==> src/rtl/im_pkg.sv <==
// Shared constants, response payload type and helpers for the instruction fetch memory.
package im_pkg;

  localparam logic [31:0] IM_NOP     = 32'h0000_0013;
  localparam int          IM_LAT_MAX = 4;
  localparam int          IM_RSP_W   = 33;

  typedef struct packed {
    logic        err;
    logic [31:0] instr;
  } im_rsp_t;

  function automatic int im_clog2(input int v);
    int r;
    r = 0;
    while ((1 << r) < v) r++;
    return r;
  endfunction

endpackage

==> src/rtl/im_rsp_fifo.sv <==
// First-word-fall-through response queue, DEPTH x IM_RSP_W (DEPTH a power of 2, >= 2).
// Pointers carry one extra wrap bit so full and empty differ only in the MSB.
module im_rsp_fifo
  import im_pkg::*;
#(
  parameter int DEPTH = 2
) (
  input  logic                       clk,
  input  logic                       rst_n,
  input  logic                       flush_i,
  input  logic                       push_i,
  input  logic [IM_RSP_W-1:0]        push_data_i,
  input  logic                       pop_i,
  output logic                       valid_o,
  output logic [IM_RSP_W-1:0]        data_o,
  output logic [im_clog2(DEPTH):0]   count_o
);

  localparam int AW = im_clog2(DEPTH);

  logic [IM_RSP_W-1:0] mem_q [DEPTH];
  logic [AW:0]         wr_q, rd_q, wr_d, rd_d;
  logic                empty, full;

  assign empty   = (wr_q == rd_q);
  assign full    = (wr_q[AW] != rd_q[AW]) && (wr_q[AW-1:0] == rd_q[AW-1:0]);
  assign valid_o = !empty;
  // Idle output is forced to zero so the payload never shows stale storage.
  assign data_o  = empty ? '0 : mem_q[rd_q[AW-1:0]];
  assign count_o = wr_q - rd_q;

  always_comb begin
    wr_d = wr_q;
    rd_d = rd_q;
    if (flush_i) begin
      wr_d = '0;
      rd_d = '0;
    end else begin
      if (push_i && !full)  wr_d = wr_q + (AW+1)'(1);
      if (pop_i  && !empty) rd_d = rd_q + (AW+1)'(1);
    end
  end

  always_ff @(posedge clk or negedge rst_n) begin
    if (!rst_n) begin
      wr_q <= '0;
      rd_q <= '0;
    end else begin
      wr_q <= wr_d;
      rd_q <= rd_d;
    end
  end

  always_ff @(posedge clk) begin
    if (push_i && !full && !flush_i) mem_q[wr_q[AW-1:0]] <= push_data_i;
  end

endmodule

==> src/rtl/instr_fetch_mem.sv <==
// Pipelined, credit-limited byte-addressed instruction memory (big-endian words).
// Define IM_ERR_CHECK_EN to flag misaligned/out-of-range fetches with rsp_err and an IM_NOP payload.
module instr_fetch_mem
  import im_pkg::*;
#(
  parameter int MEM_BYTES = 128,
  parameter int ADDR_W    = 32,
  parameter int LATENCY   = 1,
  parameter int RSP_DEPTH = 2
) (
  input  logic              clk,
  input  logic              rst_n,
  input  logic              req_valid,
  output logic              req_ready,
  input  logic [ADDR_W-1:0] req_addr,
  input  logic              flush,
  output logic              rsp_valid,
  input  logic              rsp_ready,
  output logic [31:0]       rsp_instr,
  output logic              rsp_err
);

  localparam int MW = im_clog2(MEM_BYTES);
  localparam int CW = im_clog2(RSP_DEPTH);

  logic [7:0]    InstrMem [0:MEM_BYTES-1];

  logic          run_q;
  logic          acc, pop, push;
  logic [ADDR_W:0] ba;
  im_rsp_t       rd_rsp, push_rsp, q_rsp;
  logic [CW:0]   q_cnt, inflight;

  // Holds req_ready low through reset and for the first edge after release.
  always_ff @(posedge clk or negedge rst_n) begin
    if (!rst_n) run_q <= 1'b0;
    else        run_q <= 1'b1;
  end

  assign req_ready = run_q && !flush && ((int'(inflight) + int'(q_cnt)) < RSP_DEPTH);
  assign acc       = req_valid && req_ready;
  assign pop       = rsp_valid && rsp_ready;

  always_comb begin
    rd_rsp = '0;
    ba     = '0;
    for (int k = 0; k < 4; k++) begin
      ba           = {1'b0, req_addr} + (ADDR_W+1)'(k);
      rd_rsp.instr = {rd_rsp.instr[23:0], InstrMem[MW'(ba % (ADDR_W+1)'(MEM_BYTES))]};
    end
`ifdef IM_ERR_CHECK_EN
    if (req_addr[1:0] != 2'b00 || {1'b0, req_addr} > (ADDR_W+1)'(MEM_BYTES - 4)) begin
      rd_rsp.err   = 1'b1;
      rd_rsp.instr = IM_NOP;
    end
`endif
  end

  // Stage 0 is the combinational read; LATENCY-1 register stages follow, then the queue.
  if (LATENCY == 1) begin : g_lat1
    assign push     = acc;
    assign push_rsp = rd_rsp;
    assign inflight = '0;
  end else begin : g_pipe
    logic [LATENCY-2:0] vld_pipe_q;
    im_rsp_t            dat_pipe_q [LATENCY-1];

    always_ff @(posedge clk or negedge rst_n) begin
      if (!rst_n) begin
        vld_pipe_q <= '0;
      end else if (flush) begin
        vld_pipe_q <= '0;
      end else begin
        vld_pipe_q[0] <= acc;
        for (int s = 1; s < LATENCY-1; s++) vld_pipe_q[s] <= vld_pipe_q[s-1];
      end
    end

    always_ff @(posedge clk) begin
      dat_pipe_q[0] <= rd_rsp;
      for (int s = 1; s < LATENCY-1; s++) dat_pipe_q[s] <= dat_pipe_q[s-1];
    end

    always_comb begin
      inflight = '0;
      for (int s = 0; s < LATENCY-1; s++) inflight = inflight + (CW+1)'(vld_pipe_q[s]);
    end

    assign push     = vld_pipe_q[LATENCY-2];
    assign push_rsp = dat_pipe_q[LATENCY-2];
  end

  im_rsp_fifo #(.DEPTH(RSP_DEPTH)) u_rsp_q (
    .clk         (clk),
    .rst_n       (rst_n),
    .flush_i     (flush),
    .push_i      (push),
    .push_data_i (push_rsp),
    .pop_i       (pop),
    .valid_o     (rsp_valid),
    .data_o      (q_rsp),
    .count_o     (q_cnt)
  );

  assign rsp_instr = q_rsp.instr;
  assign rsp_err   = q_rsp.err;

endmodule
==> config.mk <==
export PLATFORM = ihp-sg13g2
export DESIGN_NAME = instr_fetch_mem
export DESIGN_NICKNAME = d
export VERILOG_FILES = /design/src/rtl/im_pkg.sv /design/src/rtl/im_rsp_fifo.sv /design/src/rtl/instr_fetch_mem.sv
export SDC_FILE = /design/constraint.sdc
export NUM_CORES = 1
export LEC_CHECK = 0
export ABC_AREA = 1
export BUFFER_PORTS_ARGS = -buffer_cell sg13g2_buf_2
export CAP_MARGIN = 20
export CORE_AREA = 22 22 85 88
export CTS_CLUSTER_DIAMETER = 40
export DETAILED_ROUTE_END_ITERATION = 12
export DIE_AREA = 0 0 107 110
export SETUP_SLACK_MARGIN = 0.15
export SLEW_MARGIN = 10
export SYNTH_ARGS = -nofsm -noshare
export SYNTH_HDL_FRONTEND = slang
export SYNTH_SLANG_ARGS = --single-unit
==> constraint.sdc <==
create_clock -name clk -period 1.3 [get_ports clk]
set_clock_uncertainty 0.15 [all_clocks]
set_input_delay 0.26 -clock clk [delete_from_list [all_inputs] [get_ports clk]]
set_output_delay 0.26 -clock clk [all_outputs]
set_load 0.03 [all_outputs]
==> run_results.csv, run 1 <==
group,metric,value,unit
outcome,outcome,"completed",
synth,synth_cell_type_count,16,
timing,drv_fanout,0,
grt,grt_antenna_before_repair,0,
routing,avgViaCountPerCell,3.58,
timing,worstMarginPinSlew,0.158,ns
placed_design,globalplace.congestion,0.508,
timing,fin_setup_tns,0,ns
worst_setup_path,r2r-start,"u_rsp_q.wr_q[1]$_DFFE_PN0P_",
cts,htree_levels,1,
routing,ant_nets,0,
die,core-area,4040,um2
power,switching_power,0.233,mW
synth,netlist_top_cells_count,"33 x buf_1, 12 x nand2_1, 5 x dfrbpq_1, 4 x inv_1",
finish,seq_area,252,um2
worst_setup_path,worst-path-max-fanout,3,
finish,fin_nets,128,
cts,numClockSinks,5,
synth,ys.flop_type,"dfrbpq_1",
timing,worst_slack,0.152,ns
placed_design,port_buffers,6,
die,fp.dieArea,11800,um2
routing,vias,322,
finish,multiInputGateArea,274,um2
worst_setup_path,worstPathArrival,0.74,ns
power,p_clk_frac,0.132,
worst_setup_path,crit_required,0.89,ns
placed_design,place_hpwl,1.57,mm
die,fp.dieW,107,um
synth,synth_warnings,2,
power,leakage,192,nW
routing,drtIter0Drc,8,
timing,hold_ws,0.173,ns
routing,drc_errors,0,
cts,cts_buffer_depth,2,
finish,drive_gt1_frac,0.244,
worst_setup_path,critPathKind,"flop to primary output",
routing,post_drt_wl_per_cell,20.3,um
die,rows,17,
worst_setup_path,cp-end-kind,"primary output",
run,drv_cap,0,
cts,path_clk_slew,0.03,ns
timing,slew_headroom,0.937,
timing,rsz0062_at_grt,"yes",
synth,yosysMostFrequentCell,"buf_1",
timing,finalSetupViolCount,0,
finish,syn_to_final_growth,23.0,%
timing,post-route-period-util,0.883,
grt,grt_max_degree,6,
grt,grt_pass1_wl,2.38,mm
synth,synth_top_area_share,0.311,
cts,ctsHoldBuffers,0,
finish,nFillCells,300,
power,pwr-share-seq,0.427,
grt,use_metal3,0.0248,
synth,synth_area,787,um2
die,initial_core_util,0.195,
cts,clock-root-buffer,"buf_2",
grt,busiest_layer,"Metal2",
synth,yosysSeqAreaShare,0.311,
synth,netlist.top_cell.by_area,"dfrbpq_1",
power,power_switching_share,0.369,
worst_setup_path,startpoint,"u_rsp_q.wr_q[1]$_DFFE_PN0P_",
grt,grtUsageTotal,0.0206,
die,taps,0,
hold_path,hp-class,"input pin to async pin",
power,combPwrFrac,0.441,
placed_design,pre_cts_ws,0.211,ns
finish,num_antenna_cells,0,
power,p_int,0.398,mW
worst_setup_path,startpoint_type,"flop",
cts,cts_tree,"done",
routing,firstDrtPassIters,4,
grt,gr-usage-metal2,0.0617,
timing,finalHoldViolations,0,
die,top_level_ports,72,
power,p_total,0.632,mW
synth,netlist_top_cells_area,"dfrbpq_1 31%, buf_1 30%, nand2_1 11%",
grt,grt.metal4_usage,0,
cts,cts_buffers,3,
synth,synth_cells,73,
power,power.density,652,nW/um2
synth,synth_area_per_cell,10.8,um2
timing,drv_slew,0,
power,peakVddDrop,4.81,mV
timing,fmax,871,MHz
cts,insertion_delay,0.14,ns
grt,grt_overflow,0,
synth,synth-seq-cells,5,
grt,grt_pass1_vias,302,
die,die_h,110,um
timing,period_needed,1.15,ns
routing,wl,1.83,mm
[power groups by stage]
stage / Clock, mW / Sequential [mW] / Combinational [mW]
final: 0.0833 / 0.269 / 0.279
after global routing: 0.0918 / 0.272 / 0.304
after CTS: 0.0852 / 0.267 / 0.237
after detailed placement: 0 / 0.267 / 0.207
after global placement: 0 / 0.266 / 0.201
after floorplan: 0 / 0.263 / 0.186
[cell families after synthesis]
kind of cell | count (synthesis) | synth area share
flops | 5 | 0.311
simple gates | 21 | 0.214
xor+xnor | 4 | 0.0737
other cells | 2 | 0.0184
compound gates | 3 | 0.0415
buf+inv | 38 | 0.341
[sequential cells by signal (all words and copies together) (netlist names)]
| register | cells |
|---|---|
| u_rsp_q.rd_q | 2 |
| run_q | 1 |
| u_rsp_q.wr_q | 2 |
[worst max-delay path, stage by stage, from the launching register on]
cell and delay (ns):
dfrbpq_2 0.20, xnor2_1 0.12, nand2_2 0.08, nand2_2 0.04, nand2_2 0.04, inv_2 0.04
buf_8 0.07
[layout by cell type (no fill, tap or decap)]
master and instances:
a21oi_2 1, buf_1 8, buf_2 8, buf_8 1, dfrbpq_1 1, dfrbpq_2 4
inv_1 3, inv_2 2, inv_4 1, nand2_1 9, nand2_2 4, nand3_1 3
nand3b_1 1, nor2_1 2, nor2_2 1, nor2b_1 1, o21ai_1 2, tiehi 1
tielo 33, xnor2_1 1, xor2_1 3
[stage by stage]
| stage | std cells | instance area [um2] | utilization |
|---|---|---|---|
| floorplan | 105 | 1020 | - |
| global placement | 78 | 835 | 0.207 |
| detailed placement | 78 | 835 | 0.207 |
| CTS | 85 | 920 | 0.228 |
| global route | 90 | 969 | 0.240 |
| finish | 90 | 969 | 0.240 |
[area by class of cell]
cell class,count,area share
flip-flops and latches,5,0.260
repair buffers,14,0.131
tie cells,34,0.255
multi-input cells,28,0.283
clock buffers,3,0.0281
inverters,5,0.0375
clock inverters,1,0.00562
[worst paths after layout]
path | cells past startpoint | endpoint | slack [ns]
setup / recovery | 6 | req_ready | 0.15
hold / removal | 1 | u_rsp_q.wr_q[1]$_DFFE_PN0P_ | 0.17
setup reg to reg | 9 | u_rsp_q.wr_q[1]$_DFFE_PN0P_ | 0.19
hold reg to reg | 2 | u_rsp_q.rd_q[0]$_DFFE_PN0P_ | 0.19
max in group asynchronous | 1 | run_q$_DFF_PN0_ | 0.81
min in group clk | 2 | u_rsp_q.rd_q[0]$_DFFE_PN0P_ | 0.19
[repair_timing]
item / in CTS / in global routing
setup endpoints to repair: 2 / 2
setup buffers: 3 / 5
gates resized for setup: 9 / 4
pin swaps: 3 / 4
endpoints found under the hold margin: 0 / 0
[routing by layer]
metal   wire, um  up-vias
Metal1         -      192
Metal2      1100      120
Metal3       697       10
Metal4        33        0
Metal5         0        -
(Power assumes the default switching activity.)
==> inputs of run 2 (changes only) <==
ABC_AREA = unset   (was 1)
==> run_results.csv, run 2 <==
group,metric,value,unit
die,initial_core_util,0.186,
synth,synth_top_area_share,0.326,
die,core-area,4040,um2
cts,numClockSinks,5,
finish,final_area,936,um2
grt,grtUsageTotal,0.0202,
grt,grt_antenna_before_repair,0,
grt,grt_max_degree,7,
timing,finalSetupViolCount,0,
die,fp.dieArea,11800,um2
finish,drive_gt1_frac,0.186,
grt,grt_overflow,0,
synth,synth_area,751,um2
synth,netlist.top_cell.by_area,"dfrbpq_1",
finish,nFillCells,299,
routing,wl,1.80,mm
power,power.density,468,nW/um2
worst_setup_path,cp-end-kind,"primary output",
routing,drc_errors,0,
timing,drv_slew,0,
die,taps,0,
finish,layout_common_cells,"33 x tielo, 9 x buf_2, 9 x buf_1",
finish,syn_to_final_growth,24.6,%
worst_setup_path,startpoint_type,"flop",
die,fp.dieW,107,um
cts,cts_tree,"done",
placed_design,port_buffers,6,
cts,htree_levels,1,
finish,layout_commonest_cell,"tielo",
die,rows,17,
routing,vias,307,
timing,drv_fanout,0,
synth,yosysMostFrequentCell,"buf_1",
run,drv_cap,0,
die,top_level_ports,72,
worst_setup_path,crit_path_max_incr_delay,0.19,ns
timing,fmax,851,MHz
worst_setup_path,r2r-start,"u_rsp_q.rd_q[1]$_DFFE_PN0P_",
cts,cts_buffers,3,
placed_design,place_hpwl,1.52,mm
worst_setup_path,crit_required,0.89,ns
worst_setup_path,cp_num_buf_inv,1,
timing,post-route-period-util,0.903,
timing,finalHoldViolations,0,
routing,post_drt_wl_per_cell,20.9,um
routing,drtIter0Drc,18,
routing,firstDrtPassIters,2,
worst_setup_path,crit_family,"XOR/XNOR gates",
finish,final_util,0.232,
hold_path,hold_start,"flush",
timing,period_needed,1.17,ns
synth,synth_warnings,2,
timing,worstMarginPinSlew,0.118,ns
synth,synth_cell_type_count,18,
placed_design,globalplace.congestion,0.504,
hold_path,hp-class,"input pin to flop",
timing,slew_headroom,0.953,
finish,fin_nets,124,
outcome,outcome,"completed",
cts,insertion_delay,0.14,ns
grt,grt_pass1_vias,291,
cts,clock-root-buffer,"buf_2",
timing,rsz0062_at_grt,"yes",
routing,avgViaCountPerCell,3.57,
power,leakage,193,nW
worst_setup_path,worstPathArrival,0.76,ns
synth,synth_cells,67,
worst_setup_path,worst-path-max-fanout,2,
worst_setup_path,crit_slowest_cell,"dfrbpq_2",
synth,netlist_top_cells_count,"33 x buf_1, 5 x dfrbpq_1, 5 x nor2_1, 4 x a21oi_1",
worst_setup_path,path_cells,"xnor2_1 -> xnor2_1 -> nor3_2 -> buf_8",
worst_setup_path,startpoint,"u_rsp_q.rd_q[1]$_DFFE_PN0P_",
timing,worst_slack,0.126,ns
power,peakVddDrop,1.90,mV
synth,synth_area_per_cell,11.2,um2
placed_design,pre_cts_ws,0.236,ns
worst_setup_path,critPathKind,"flop to primary output",
finish,num_antenna_cells,0,
synth,netlist_top_cells_area,"dfrbpq_1 33%, buf_1 32%, a21oi_1 4.8%",
cts,path_clk_slew,0.03,ns
routing,ant_nets,0,
synth,ys.flop_type,"dfrbpq_1",
synth,yosysSeqAreaShare,0.326,
timing,fin_setup_tns,0,ns
die,die_h,110,um
grt,grt_pass1_wl,2.26,mm
finish,top_regs,"u_rsp_q.rd_q (2), u_rsp_q.wr_q (2), run_q (1)",
placed_design,placed_area,820,um2
synth,synth-seq-cells,5,
cts,cts_buffer_depth,2,
worst_setup_path,crit_path_frequent_cell,"xnor2_1",
## run 2: cell count changes in the layout (fill, tap and decap cells not counted), sizes merged, moves of 2 or more
cell / delta
and2: +2
nand2: -11
nor3: +3
nor2b: +2
xor2: -3
inv: -4
nor2: +2
nand3: -2
a21oi: +3
buf: +2
## run 2: layout make-up
cell class                      count  area, um2  area share
Clock buffer                        3       27.2      0.0291
Clock inverter                      1       5.44     0.00581
Sequential cell                     5        250       0.267
Timing Repair Buffer               16        143       0.153
Tie cell                           34        247       0.264
Inverter                            1       5.44     0.00581
Multi-Input combinational cell     26        258       0.275
## run 2: cell families after synthesis
group | count (synthesis) | share of synthesized area
AO/OA/AOI/OAI | 6 | 0.0748
other | 2 | 0.0193
multiplexers | 1 | 0.0242
XOR/XNOR | 2 | 0.0386
AND/OR/NAND/NOR | 17 | 0.191
buffers and inverters | 34 | 0.326
flip-flops | 5 | 0.326
## run 2: per-stage QoR
| stage | std cells | hold slack (ns) | total power [mW] |
|---|---|---|---|
| final | 86 | 0.129 | 0.438 |
| after global routing | 86 | 0.133 | 0.456 |
| after global placement | 74 | 0.170 | 0.335 |
| after floorplan | 99 | 0.151 | 0.336 |
| after CTS | 80 | 0.129 | 0.427 |
| after detailed placement | 74 | 0.174 | 0.337 |
## run 2: layer usage
layer	share of wire	wire length (um)	global-route usage	vias up
Metal1	-	-	-	188
Metal2	0.66	1200	0.0645	119
Metal3	0.34	605	0.0213	0
Metal4	0	0	0	0
Metal5	0	0	0	-
## run 2: power by group
group,total (mW),internal [mW],switching [mW]
Clock,0.0821,0.0474,0.0346
Sequential,0.224,0.220,0.00475
Combinational,0.131,0.0346,0.0965
## run 2: repair_timing
item / CTS / global route
hold buffers: 0 / 0
gates resized for setup: 6 / 0
hold endpoints to repair: 0 / 0
gates cloned: 0 / 0
pin swaps: 3 / 1
endpoints found under the setup margin: 2 / 2
setup buffers: 2 / 6
## run 2: worst paths after layout
kind / end / slack [ns] / depth (start not counted)
worst max-delay path: req_ready / 0.13 / 4
worst min-delay path: u_rsp_q.wr_q[0]$_DFFE_PN0P_ / 0.13 / 2
worst max register to register: u_rsp_q.wr_q[0]$_DFFE_PN0P_ / 0.16 / 7
worst min register to register: u_rsp_q.wr_q[1]$_DFFE_PN0P_ / 0.24 / 4
max in group asynchronous: u_rsp_q.rd_q[1]$_DFFE_PN0P_ / 0.80 / 1
min in group asynchronous: u_rsp_q.rd_q[0]$_DFFE_PN0P_ / 0.18 / 1
## run 2: worst reg2reg max path, stage delays in order (launching register included)
cell,delay [ns]
dfrbpq_2,0.19
xnor2_1,0.11
buf_2,0.11
buf_1,0.08
buf_1,0.08
mux2_1,0.17
a22oi_1,0.09
nor2_1,0.04
